**src/rtl/brake_actuator_if.sv**
```systemverilog
// Signal bundle between the brake decision logic (master) and the brake
// actuator (slave): the raw brake request and the actuator-side outputs.
interface brake_actuator_if #(
  parameter int FORCE_WIDTH = 8
);
  logic                   vehicle_break;
  logic [FORCE_WIDTH-1:0] brake_force;
  logic                   pwm_out;
  logic                   brake_light;
  logic                   braking;

  modport master (
    output vehicle_break,
    input  brake_force,
    input  pwm_out,
    input  brake_light,
    input  braking
  );

  modport slave (
    input  vehicle_break,
    output brake_force,
    output pwm_out,
    output brake_light,
    output braking
  );
endinterface

```
**src/rtl/brake_actuator.sv**
```systemverilog
// Brake actuator: synchronises and debounces the brake request, ramps the
// commanded force up/down through a hold phase, and drives the PWM stage,
// brake light and braking status.
module brake_actuator #(
  parameter int FORCE_WIDTH     = 8,
  parameter int RAMP_STEP       = 16,
  parameter int MIN_HOLD_CYCLES = 1000,
  parameter int DEBOUNCE_CYCLES = 4
) (
  input  logic              clock,
  input  logic              reset_n,
  brake_actuator_if.slave   bus
);

  localparam int DEB_W  = $clog2(DEBOUNCE_CYCLES + 1);
  localparam int HOLD_W = $clog2(MIN_HOLD_CYCLES + 1);

  localparam logic [FORCE_WIDTH-1:0] MAX_F  = {FORCE_WIDTH{1'b1}};
  localparam logic [FORCE_WIDTH-1:0] STEP_F = FORCE_WIDTH'(RAMP_STEP);
  localparam logic [DEB_W-1:0]       DEB_LAST    = DEB_W'(DEBOUNCE_CYCLES - 1);
  localparam logic [HOLD_W-1:0]      HOLD_MAX    = HOLD_W'(MIN_HOLD_CYCLES);
  localparam logic [HOLD_W-1:0]      HOLD_THRESH = HOLD_W'(MIN_HOLD_CYCLES - 1);

  typedef enum logic [1:0] {
    IDLE,
    RAMP_UP,
    HOLD,
    RAMP_DOWN
  } state_t;

  logic [1:0]             sync_q, sync_d;
  logic                   req_filt_q, req_filt_d;
  logic [DEB_W-1:0]       deb_cnt_q, deb_cnt_d;
  state_t                 state_q, state_d;
  logic [FORCE_WIDTH-1:0] force_q, force_d;
  logic [HOLD_W-1:0]      hold_cnt_q, hold_cnt_d;
  logic [FORCE_WIDTH-1:0] pwm_cnt_q, pwm_cnt_d;
  logic                   pwm_q, pwm_d;

  logic                   req_sync;
  logic [FORCE_WIDTH:0]   force_sum;
  logic [FORCE_WIDTH:0]   force_diff;
  logic                   up_sat;
  logic                   down_zero;
  logic [FORCE_WIDTH-1:0] force_up;
  logic [FORCE_WIDTH-1:0] force_down;

  assign req_sync = sync_q[1];

  // Two-flop synchroniser followed by a persistence filter on the request.
  always_comb begin
    sync_d     = {sync_q[0], bus.vehicle_break};
    req_filt_d = req_filt_q;
    deb_cnt_d  = '0;
    if (req_sync != req_filt_q) begin
      if (deb_cnt_q == DEB_LAST) begin
        req_filt_d = req_sync;
        deb_cnt_d  = '0;
      end else begin
        deb_cnt_d  = deb_cnt_q + 1'b1;
      end
    end
  end

  // Saturating force step in both directions using a one-bit-wider result.
  always_comb begin
    force_sum  = {1'b0, force_q} + {1'b0, STEP_F};
    force_diff = {1'b0, force_q} - {1'b0, STEP_F};
    up_sat     = (force_sum >= {1'b0, MAX_F});
    down_zero  = force_diff[FORCE_WIDTH] || (force_diff == '0);
    force_up   = up_sat ? MAX_F : force_sum[FORCE_WIDTH-1:0];
    force_down = down_zero ? '0 : force_diff[FORCE_WIDTH-1:0];
  end

  // Ramp/hold/release sequencing; a re-request while releasing wins over
  // reaching zero and continues upward from the present force.
  always_comb begin
    state_d    = state_q;
    force_d    = force_q;
    hold_cnt_d = hold_cnt_q;
    case (state_q)
      IDLE: begin
        force_d = '0;
        if (req_filt_q) begin
          state_d = RAMP_UP;
          force_d = STEP_F;
        end
      end
      RAMP_UP: begin
        force_d = force_up;
        if (up_sat) begin
          state_d    = HOLD;
          hold_cnt_d = '0;
        end
      end
      HOLD: begin
        force_d = MAX_F;
        if (hold_cnt_q != HOLD_MAX) begin
          hold_cnt_d = hold_cnt_q + 1'b1;
        end
        if ((hold_cnt_q >= HOLD_THRESH) && !req_filt_q) begin
          state_d = RAMP_DOWN;
          force_d = MAX_F - STEP_F;
        end
      end
      RAMP_DOWN: begin
        if (req_filt_q) begin
          force_d = force_up;
          if (up_sat) begin
            state_d    = HOLD;
            hold_cnt_d = '0;
          end else begin
            state_d    = RAMP_UP;
          end
        end else begin
          force_d = force_down;
          if (down_zero) begin
            state_d = IDLE;
          end
        end
      end
      default: begin
        state_d = IDLE;
        force_d = '0;
      end
    endcase
  end

  // Free-running PWM counter compared against the force, output registered.
  always_comb begin
    pwm_cnt_d = pwm_cnt_q + 1'b1;
    pwm_d     = (pwm_cnt_q < force_q);
  end

  // State registers; reset returns everything to released immediately.
  always_ff @(posedge clock or negedge reset_n) begin
    if (!reset_n) begin
      sync_q     <= '0;
      req_filt_q <= 1'b0;
      deb_cnt_q  <= '0;
      state_q    <= IDLE;
      force_q    <= '0;
      hold_cnt_q <= '0;
      pwm_cnt_q  <= '0;
      pwm_q      <= 1'b0;
    end else begin
      sync_q     <= sync_d;
      req_filt_q <= req_filt_d;
      deb_cnt_q  <= deb_cnt_d;
      state_q    <= state_d;
      force_q    <= force_d;
      hold_cnt_q <= hold_cnt_d;
      pwm_cnt_q  <= pwm_cnt_d;
      pwm_q      <= pwm_d;
    end
  end

  assign bus.brake_force = force_q;
  assign bus.pwm_out     = pwm_q;
  assign bus.brake_light = (force_q != '0);
  assign bus.braking     = (state_q == RAMP_UP) || (state_q == HOLD);

endmodule

```
**src/flat_wrapper.sv**
```systemverilog
// flat-port wrapper written by rule: the top's interface ports become plain ports
module brake_actuator_flat 
#(
  parameter int FORCE_WIDTH     = 8,
  parameter int RAMP_STEP       = 16,
  parameter int MIN_HOLD_CYCLES = 1000,
  parameter int DEBOUNCE_CYCLES = 4
)
  (clock, reset_n, bus_vehicle_break, bus_brake_force, bus_pwm_out, bus_brake_light, bus_braking);
  brake_actuator_if #(.FORCE_WIDTH(FORCE_WIDTH)) bus_i ();
  input  logic clock;
  input  logic reset_n;
  input wire logic [$bits(bus_i.vehicle_break)-1:0] bus_vehicle_break;
  output wire logic [$bits(bus_i.brake_force)-1:0] bus_brake_force;
  output wire logic [$bits(bus_i.pwm_out)-1:0] bus_pwm_out;
  output wire logic [$bits(bus_i.brake_light)-1:0] bus_brake_light;
  output wire logic [$bits(bus_i.braking)-1:0] bus_braking;
  assign bus_i.vehicle_break = bus_vehicle_break;
  assign bus_brake_force = bus_i.brake_force;
  assign bus_pwm_out = bus_i.pwm_out;
  assign bus_brake_light = bus_i.brake_light;
  assign bus_braking = bus_i.braking;
  brake_actuator #(.FORCE_WIDTH(FORCE_WIDTH), .RAMP_STEP(RAMP_STEP), .MIN_HOLD_CYCLES(MIN_HOLD_CYCLES), .DEBOUNCE_CYCLES(DEBOUNCE_CYCLES)) u_core (.clock(clock), .reset_n(reset_n), .bus(bus_i));
endmodule
```
**config.mk**
```make
export PLATFORM = ihp-sg13g2
export DESIGN_NAME = brake_actuator_flat
export DESIGN_NICKNAME = d
export VERILOG_FILES = /design/src/rtl/brake_actuator_if.sv /design/src/rtl/brake_actuator.sv /design/src/flat_wrapper.sv
export SDC_FILE = /design/constraint.sdc
export NUM_CORES = 1
export LEC_CHECK = 0
export ABC_AREA = 1
export BUFFER_PORTS_ARGS = -buffer_cell sg13g2_buf_2
export CAP_MARGIN = 10
export CORE_UTILIZATION = 59
export DETAILED_ROUTE_END_ITERATION = 10
export MAX_ROUTING_LAYER = Metal4
export PLACE_DENSITY = 0.86
export SETUP_SLACK_MARGIN = 0.05
export SYNTH_ARGS = -nofsm -noshare
export SYNTH_HDL_FRONTEND = slang
export SYNTH_SLANG_ARGS = --single-unit
```
**constraint.sdc**
```tcl
create_clock -name clock -period 1.4 [get_ports clock]
set_clock_uncertainty 0.05 [all_clocks]
set_input_delay 0.07 -clock clock [delete_from_list [all_inputs] [get_ports clock]]
set_output_delay 0.07 -clock clock [all_outputs]
set_load 0.05 [all_outputs]
```
==> results of run 1 <==
worst max-delay path, stage by stage (launching register included):
cell and delay [ns]:
dfrbpq_1 0.26, nand2_2 0.14, inv_4 0.05, nor2_2 0.04, inv_2 0.04, nor2_2 0.05, inv_4 0.04, nand2_2 0.06
nand2b_2 0.15, buf_1 0.13, o21ai_1 0.10
power groups by stage:
| stage | Combinational, uW | Clock, uW | Sequential (uW) |
|---|---|---|---|
| after detailed placement | 1100 | 0 | 1800 |
| after CTS | 1110 | 484 | 1780 |
| final | 1100 | 477 | 1780 |
| after global routing | 1230 | 523 | 1810 |
| after global placement | 1090 | 0 | 1790 |
| after floorplan | 679 | 0 | 1920 |
layout by cell type (no fill, tap or decap):
master          n
buf_1          12
xor2_1          3
nand2_1        64
or2_1           1
a21oi_2         1
buf_4           9
inv_1          30
inv_4           3
nor2b_1         2
a21oi_1         9
and3_1          1
nor3_1          4
a21o_1          1
mux2_1          1
nand2b_1        7
and2_1          1
dfrbpq_1       35
nand3_1        14
a22oi_1         3
dlygate4sd3_1   1
nand2_2         3
o21ai_1        21
inv_2           2
nand3b_1        1
xnor2_1         7
buf_2          13
nor2_2          4
nor2_1         29
nand2b_2        1
per-layer routing:
layer	vias up	GRT usage
Metal1	871	-
Metal5	-	-
Metal4	0	0
Metal2	655	0.1688
Metal3	20	0.08993
state kept, by name, indices dropped and copies added, names as in the netlist:
signal and count:
u_core.state_q 2, u_core.hold_cnt_q 10, u_core.bus.pwm_out 1, u_core.pwm_cnt_q 8, u_core.deb_cnt_q 3, u_core.sync_q 2, u_core.bus.brake_force 8, u_core.req_filt_q 1
per-stage QoR:
step                      hold WS [ns]  area (um^2)  utilization
after floorplan                0.05223         3467            -
after global placement          0.1114         3649       0.6657
after detailed placement        0.1130         3649       0.6657
after CTS                      0.06124         3823       0.6975
after global routing           0.05209         3827       0.6981
final                          0.05789         3827       0.6981
area by class of cell:
class / count / area [um^2] / share of cell area
Sequential cell: 35 / 1715 / 0.4481
Multi-Input combinational cell: 178 / 1550 / 0.4049
Timing Repair Buffer: 26 / 221.4 / 0.05785
Inverter: 30 / 183.3 / 0.04789
Clock buffer: 9 / 130.6 / 0.03414
Clock inverter: 5 / 27.22 / 0.007112
worst max path at each step:
| stage | start | to | slack, ns | cells past startpoint |
|---|---|---|---|---|
| floorplan | u_core.bus.brake_force[4] | u_core.hold_cnt_q[3] | 0.1 | 9 |
| CTS | u_core.state_q[1] | u_core.state_q[0] | 0.14 | 10 |
| finish | u_core.state_q[1] | u_core.hold_cnt_q[6] | 0.16 | 10 |
| global placement | u_core.state_q[1] | u_core.state_q[0] | 0.19 | 10 |
| global route | u_core.hold_cnt_q[5] | u_core.hold_cnt_q[5] | 0.06 | 8 |
| detailed placement | u_core.state_q[1] | u_core.state_q[0] | 0.16 | 10 |
cells by family after synthesis:
family | after synthesis | synth area share
AO/OA/AOI/OAI | 35 | 0.09573
XOR/XNOR | 10 | 0.04186
buffers and inverters | 31 | 0.05966
flip-flops | 35 | 0.4945
multiplexers | 1 | 0.005233
AND/OR/NAND/NOR | 132 | 0.3030
repair_timing:
action                                  4_1_cts  5_1_grt
setup buffers                                 0        0
resized for setup                             0        1
endpoints found under the hold margin         1        0
hold buffers                                  1        0
endpoints found under the setup margin        0        2
==> flow_metrics.py, run 1 <==
metrics = {
    "placed_design": {
        "post-place-cells": 268,
        "hpwl_mm": 3.865,
        "place_congestion": 0.5444,
        "pre_cts_ws_ns": 0.1580,
        "portBuffers": 13,
    },
    "synthesis": {
        "syn-cell-area_mm2": 0.003467,
        "yosys-top-cells-count": "nand2_1, dfrbpq_1, nor2_1",
        "yosysTopAreaCellShare": 0.4945,
        "synth_top_area_cell": "dfrbpq_1",
        "synth_cell_types": 26,
        "ys.flop_type": "dfrbpq_1",
        "synth_area_per_cell_um2": 14.21,
        "ys_seq_area_frac": 0.4945,
        "yosys_register_bits": 35,
        "synthTopCellsByArea": "dfrbpq_1, nand2_1, nor2_1, o21ai_1, inv_1",
        "synth_nets": 247,
        "synth.yosys.warnings": 1,
        "synth.most_common_cell": "nand2_1",
        "synth_cells": 244,
    },
    "timing": {
        "finalSetupTns_ns": 0,
        "fin_crit_ns": 1.243,
        "setup_ws_ns": 0.1571,
        "drv_fanout": 0,
        "rsz0062_at_grt": "no",
        "worst_pin_slew_ns": 0.2114,
        "slew_violations": 0,
        "hold_viol_final": 0,
        "fmax_ghz": 0.8046,
        "finalCritPeriodShare": 0.8878,
        "slew-limit-headroom": 0.9157,
        "finalSetupViolCount": 0,
    },
    "pwr": {
        "power.leakage_uw": 0.1226,
        "total_power_uw": 3362,
        "comb_power_share": 0.328,
        "p_per_area_mw_per_mm2": 878.7,
        "cell_internal_pwr_uw": 2256,
        "clock_power_share": 0.142,
        "switchingPower_uw": 1107,
        "switching_share": 0.3291,
        "seq_power_share": 0.530,
        "peakVddDrop_v": 0.009736,
    },
    "clock_tree": {
        "numCtsBuffers": 9,
        "clock_latency_ns": 0.23,
        "clk_pin_slew_ns": 0.04,
        "cts_tree": "built",
        "htree_levels": 3,
        "cts_root_buf": "buf_4",
        "clockBufferDepth": 2,
        "clkSinkCount": 35,
    },
    "finish": {
        "fill_cells": 266,
        "n_antenna_cell": 0,
        "syn_to_final_growth_pct": 10.36,
        "drive_gt1_frac": 0.1272,
        "final_cells": 283,
        "fin_nets": 283,
    },
    "floorplanning": {
        "initial_core_util": 0.6326,
        "core-area_mm2": 0.005481,
        "io_pins": 14,
        "die_x_um": 111.7,
        "dieArea_mm2": 0.01247,
        "chipHeight_um": 111.7,
        "fp-row-count": 19,
        "well_tap_count": 0,
    },
    "drt": {
        "dr_wl_metal4_um": 57,
        "firstDrtPassIters": 4,
        "viasPerCell": 5.463,
        "drc": 0,
        "wl_metal2_mm": 2.915,
        "drt-wirelength-per-cell_um": 18.04,
        "drtIter0Drc": 92,
        "drt_wl_total_mm": 5.106,
        "ant_nets": 0,
        "vias": 1546,
        "highest-signal-layer": "Metal4",
        "wl_metal3_mm": 2.132,
    },
    "worst_setup_path": {
        "r2r_cells": 10,
        "path_class": "reg -> reg",
        "r2r-start": "u_core.state_q[1]",
        "end_kind": "register",
        "regToRegEndpoint": "u_core.hold_cnt_q[6]",
        "required_ns": 1.44,
        "cp.arrival_ns": 1.29,
        "r2r_setup_slack_ns": 0.16,
        "cp-start-kind": "register",
        "cp_max_fo": 7,
    },
    "global_route": {
        "grt_pass1_wl_mm": 8.402,
        "grt_remaining_overflow": 0,
        "first_global_vias": 1534,
        "grt_max_degree": 9,
        "track_usage": 0.08660,
        "grt_antenna_before_repair": 0,
    },
    "status": {
        "status": "complete, no violations",
    },
    "hold_path": {
        "hp-class": "in -> async",
    },
    "run": {
        "drv_cap": 0,
    },
}
(Power assumes the default switching activity.)
==> run 2: changes to the inputs <==
--- a/config.mk
+++ b/config.mk
@@ -6,7 +6,7 @@
 export NUM_CORES = 1
 export LEC_CHECK = 0
 export ABC_AREA = 1
-export BUFFER_PORTS_ARGS = -buffer_cell sg13g2_buf_2
+export BUFFER_PORTS_ARGS = -buffer_cell sg13g2_buf_4
 export CAP_MARGIN = 10
 export CORE_UTILIZATION = 59
 export DETAILED_ROUTE_END_ITERATION = 10
==> run 2 against run 1 <==
Via count is 4.4% higher. Highest routed layer unchanged. Hold slack better by 0.090 ns. Utilization is 1.7 points higher. Largest cell class unchanged. Critical path depth is 2 lower. Combinational power is 7% higher. Design area is 2.4% higher. Die area stayed put. Routed wire length is 4.1% higher. Non-clock buffer count is 1 higher. Clock power hardly changed. Critical endpoint is now u_core.state_q[1]. Flip-flop and latch count stayed put.
==> flow_metrics.py, run 2 (synthesis results as in run 1) <==
metrics = {
    "status": {
        "status": "complete, no violations",
    },
    "placed_design": {
        "pre_cts_ws_ns": 0.1387,
        "place_congestion": 0.5333,
        "post-place-cells": 268,
        "portBuffers": 13,
        "hpwl_mm": 3.998,
    },
    "finish": {
        "mostFrequentLayoutCell": "nand2_1",
        "final_cells": 284,
        "largest-register": "u_core.hold_cnt_q",
        "n_antenna_cell": 0,
        "largest_reg_flops": 10,
        "drive_gt1_frac": 0.1338,
        "final_cell_mix": "nand2_1, dfrbpq_1, inv_1",
        "fill_cells": 275,
        "syn_to_final_growth_pct": 12.98,
        "fin_nets": 284,
    },
    "floorplanning": {
        "dieArea_mm2": 0.01247,
        "chipHeight_um": 111.7,
        "io_pins": 14,
        "well_tap_count": 0,
        "die_x_um": 111.7,
        "initial_core_util": 0.6326,
        "fp-row-count": 19,
        "core-area_mm2": 0.005481,
    },
    "global_route": {
        "grt_max_degree": 9,
        "grt_antenna_before_repair": 0,
        "track_usage": 0.09240,
        "first_global_vias": 1636,
        "grt_pass1_wl_mm": 9.100,
        "grt_remaining_overflow": 0,
    },
    "clock_tree": {
        "cts_root_buf": "buf_4",
        "clkSinkCount": 35,
        "htree_levels": 3,
        "cts_tree": "built",
        "clockBufferDepth": 2,
        "clock_latency_ns": 0.22,
        "clk_pin_slew_ns": 0.04,
        "numCtsBuffers": 9,
    },
    "worst_setup_path": {
        "crit_path_top_delay_cell": "dfrbpq_1",
        "path_class": "reg -> reg",
        "crit_path_start": "u_core.bus.brake_force[4]",
        "crit_chain": "nor2_1 -> nand3_1 -> nand2_1 -> nor2_2 -> nor2_1 -> nor2b_1 -> nand2_1 -> nand2_1",
        "path_buf_inv": 0,
        "cp-start-kind": "register",
        "cp.arrival_ns": 1.27,
        "cp_max_fo": 7,
        "required_ns": 1.46,
        "crit_top_cell": "nand2_1",
        "cpPeakStageDelay_ns": 0.24,
        "r2r-start": "u_core.bus.brake_force[4]",
        "critical-path-top-delay-family": "simple AND/OR/NAND/NOR gates",
        "end_kind": "register",
    },
    "timing": {
        "finalSetupViolCount": 0,
        "hold_viol_final": 0,
        "setup_ws_ns": 0.1871,
        "slew-limit-headroom": 0.9124,
        "drv_fanout": 0,
        "worst_pin_slew_ns": 0.2197,
        "rsz0062_at_grt": "no",
        "finalCritPeriodShare": 0.8664,
        "fin_crit_ns": 1.213,
        "worst_hold_slack_ns": 0.1481,
        "finalSetupTns_ns": 0,
        "fmax_ghz": 0.8245,
        "slew_violations": 0,
    },
    "drt": {
        "firstDrtPassIters": 4,
        "vias": 1614,
        "drt-wirelength-per-cell_um": 18.71,
        "viasPerCell": 5.683,
        "drc": 0,
        "drt_wl_total_mm": 5.313,
        "drtIter0Drc": 92,
        "ant_nets": 0,
    },
    "hold_path": {
        "hp-class": "reg -> reg",
        "hold_start": "u_core.sync_q[0]",
    },
    "pwr": {
        "power.leakage_uw": 0.1170,
        "p_per_area_mw_per_mm2": 878.3,
        "peakVddDrop_v": 0.006885,
    },
    "run": {
        "drv_cap": 0,
    },
}
==> run 2: routing by layer <==
layer   routed length (um)  global-route usage  share of wire  vias to the layer above
Metal5                   0                   -              0                        -
Metal4                 255                   0          0.048                        0
Metal3                2229              0.1048           0.42                       47
Metal2                2828              0.1684           0.53                      688
Metal1                   -                   -              -                      879
==> run 2: report_power, final <==
group	total [uW]	switching (uW)	internal, uW
Clock	475	229	246
Combinational	1180	736	441
Sequential	1790	157	1630
==> run 2: worst paths after layout <==
path / end / slack (ns) / cells past startpoint
setup / recovery: u_core.state_q[1] / 0.19 / 8
hold / removal: u_core.sync_q[1] / 0.15 / 0
setup reg to reg: u_core.state_q[1] / 0.19 / 8
hold reg to reg: u_core.sync_q[1] / 0.15 / 0
max in group asynchronous: u_core.deb_cnt_q[2] / 0.49 / 4
min in group asynchronous: u_core.hold_cnt_q[7] / 0.37 / 2
==> run 2: metrics by stage <==
stage | power, uW | utilization | instance area [um^2]
5_1_grt | 3650 | 0.7147 | 3917
3_3_place_gp | 2940 | 0.6789 | 3721
4_1_cts | 3445 | 0.7137 | 3912
3_5_place_dp | 2964 | 0.6789 | 3721
2_1_floorplan | 2603 | - | 3467
6_report | 3440 | 0.7147 | 3917
==> run 2: timing repair <==
item	CTS	global route
hold endpoints to repair	5	0
setup endpoints to repair	0	4
hold buffers	2	0
gates resized for setup	0	2
setup buffers	0	0
==> run 2: cell type report <==
type	instances	area, um^2	share of cell area
repair buffers	27	310.3	0.07920
flip-flops and latches	35	1716	0.4382
clock buffers	9	130.6	0.03335
clock inverters	5	27.22	0.006948
multi-input cells	178	1550	0.3956
inverters	30	183.3	0.04678
==> run 2: worst reg2reg max path, delay by kind of cell (launching register included) <==
family	cells	stage delay, ns
DFF	1	0.24
and+or+nand+nor	8	0.82
==> run 3: changes to the inputs <==
--- a/config.mk
+++ b/config.mk
@@ -8,11 +8,13 @@
 export ABC_AREA = 1
 export BUFFER_PORTS_ARGS = -buffer_cell sg13g2_buf_4
 export CAP_MARGIN = 10
-export CORE_UTILIZATION = 59
+export CORE_ASPECT_RATIO = 0.6
+export CORE_UTILIZATION = 30
 export DETAILED_ROUTE_END_ITERATION = 10
 export MAX_ROUTING_LAYER = Metal4
-export PLACE_DENSITY = 0.86
+export PLACE_DENSITY = 0.51
 export SETUP_SLACK_MARGIN = 0.05
 export SYNTH_ARGS = -nofsm -noshare
 export SYNTH_HDL_FRONTEND = slang
 export SYNTH_SLANG_ARGS = --single-unit
+export TNS_END_PERCENT = 50
==> run 3 against run 2 <==
Routed wire length rose by 12%. Maximum frequency rose by 0.86%. Hold slack got worse by 0.0031 ns. Via count barely moved. Combinational power rose by 3%. Clock power rose by 3%. Utilization fell by 35 points. Count of clock-buffer cells in the layout did not move. Sequential share of layout area fell by 0.43 points. Total power rose by 1.4%. Cell count rose by 1.4%. Critical endpoint is now u_core.hold_cnt_q[6]. Largest power group unchanged. Highest routed layer unchanged.
==> flow_metrics.py, run 3 (synthesis results as in run 1) <==
metrics = {
    "drt": {
        "dr_wl_metal4_um": 51,
        "drt_wl_total_mm": 5.964,
        "drc": 0,
        "drt-wirelength-per-cell_um": 20.71,
        "viasPerCell": 5.608,
        "wl_metal2_mm": 2.594,
        "drtIter0Drc": 96,
        "vias": 1615,
        "wl_metal3_mm": 3.318,
        "ant_nets": 0,
        "firstDrtPassIters": 4,
    },
    "finish": {
        "multi_input_area_mm2": 0.001550,
        "drive_gt1_frac": 0.1319,
        "postLayoutCoreUtil": 0.3601,
        "fin_nets": 288,
        "largest_reg_flops": 10,
        "final_cell_mix": "nand2_1, dfrbpq_1, nor2_1, inv_1, buf_4",
        "n_antenna_cell": 0,
        "syn_to_final_growth_pct": 13.97,
        "largest-register": "u_core.hold_cnt_q",
        "mostFrequentLayoutCell": "nand2_1",
        "final-seq-area_mm2": 0.001715,
        "fill_cells": 712,
    },
    "timing": {
        "worst_hold_slack_ns": 0.1450,
        "finalSetupViolCount": 0,
        "rsz0062_at_grt": "no",
        "finalCritPeriodShare": 0.8590,
        "worst_pin_slew_ns": 0.2294,
        "fmax_ghz": 0.8316,
        "slew-limit-headroom": 0.9085,
        "finalSetupTns_ns": 0,
        "fin_crit_ns": 1.203,
        "drv_fanout": 0,
        "hold_viol_final": 0,
        "slew_violations": 0,
    },
    "placed_design": {
        "portBuffers": 13,
        "hpwl_mm": 4.528,
        "place_congestion": 0.5647,
    },
    "pwr": {
        "switching_share": 0.3338,
        "switchingPower_uw": 1164,
        "seq_power_share": 0.509,
        "peakVddDrop_v": 0.005571,
        "comb_power_share": 0.351,
        "p_per_area_mw_per_mm2": 882.7,
        "cell_internal_pwr_uw": 2324,
        "clock_power_share": 0.140,
        "power.leakage_uw": 0.4542,
    },
    "hold_path": {
        "whs_path_depth": 0,
        "hp-class": "reg -> reg",
    },
    "global_route": {
        "grt_remaining_overflow": 0,
        "grt_max_degree": 9,
        "track_usage": 0.05973,
        "first_global_vias": 1764,
        "grt_antenna_before_repair": 0,
        "grt_pass1_wl_mm": 9.820,
    },
    "clock_tree": {
        "clk_pin_slew_ns": 0.04,
        "cts_tree": "built",
        "clkSinkCount": 35,
        "clockBufferDepth": 2,
        "cts_root_buf": "buf_4",
        "htree_levels": 3,
        "post-cts-setup-buffer-count": 0,
        "clock_latency_ns": 0.23,
        "numCtsBuffers": 9,
    },
    "worst_setup_path": {
        "r2r_setup_slack_ns": 0.20,
        "path_class": "reg -> reg",
        "required_ns": 1.45,
        "r2r_cells": 11,
        "cp_max_fo": 8,
        "cp.arrival_ns": 1.25,
        "end_kind": "register",
        "cp-start-kind": "register",
    },
    "floorplanning": {
        "initial_core_util": 0.3160,
        "well_tap_count": 0,
        "die_x_um": 173.8,
        "dieArea_mm2": 0.02056,
        "io_pins": 14,
        "chipHeight_um": 118.3,
        "core-area_mm2": 0.01097,
        "fp-row-count": 21,
    },
    "status": {
        "status": "complete, no violations",
    },
    "run": {
        "drv_cap": 0,
    },
}
## run 3: changes by cell type in the layout (fill, tap and decap cells not counted), sizes merged
cell | before | now
buf | 34 | 38
## run 3: power groups by stage
| stage | clock network, uW | registers (uW) | logic, uW |
|---|---|---|---|
| after floorplan | 0 | 1920 | 679 |
| after global placement | 0 | 1790 | 1230 |
| after detailed placement | 0 | 1790 | 1220 |
| after CTS | 508 | 1780 | 1230 |
| after global routing | 549 | 1800 | 1370 |
| final | 488 | 1780 | 1220 |
## run 3: repair_timing
action / CTS / global route
resized for setup: 0 / 1
hold endpoints to repair: 1 / 2
hold buffers: 1 / 1
setup endpoints to repair: 0 / 4
## run 3: cell type report
cell class                 count  share of cell area
timing repair buffer          31             0.08770
sequential                    35              0.4339
inverter                      30             0.04637
clock buffer                   9             0.03306
multi-input combinational    178              0.3921
clock inverter                 5            0.006887
## run 3: final timing paths
check / startpoint / to
worst max-delay path: u_core.state_q[1] / u_core.hold_cnt_q[6]
worst min-delay path: u_core.sync_q[0] / u_core.sync_q[1]
worst max register to register: u_core.state_q[1] / u_core.hold_cnt_q[6]
worst min register to register: u_core.sync_q[0] / u_core.sync_q[1]
max in group asynchronous: reset_n / u_core.bus.brake_force[2]
min in group asynchronous: reset_n / u_core.sync_q[0]
## run 3: worst max-delay path, cell delays in order, from the launching register on
cell and delay (ns):
dfrbpq_1 0.23, nand2_2 0.11, inv_4 0.04, nor2_2 0.06, inv_2 0.04, nor2_2 0.12, inv_4 0.07, nand2_2 0.05
nand2b_2 0.10, buf_4 0.11, nand2_1 0.05, o21ai_1 0.04
## run 3: through the flow
stage | std cells | power [uW] | worst slack (ns) | cell area (um^2)
floorplan | 244 | 2603 | 0.09775 | 3467
CTS | 287 | 3517 | 0.1929 | 3932
finish | 288 | 3488 | 0.1974 | 3952
detailed placement | 272 | 3015 | 0.2071 | 3758
global route | 288 | 3711 | 0.09865 | 3952
global placement | 272 | 3021 | 0.2023 | 3758
## run 3: per-layer routing
layer / vias up / global-route usage / part of all wire
Metal2: 717 / 0.08175 / 0.43
Metal4: 0 / 0 / 0.0086
Metal5: - / - / 0
Metal3: 8 / 0.08757 / 0.56
Metal1: 890 / - / -
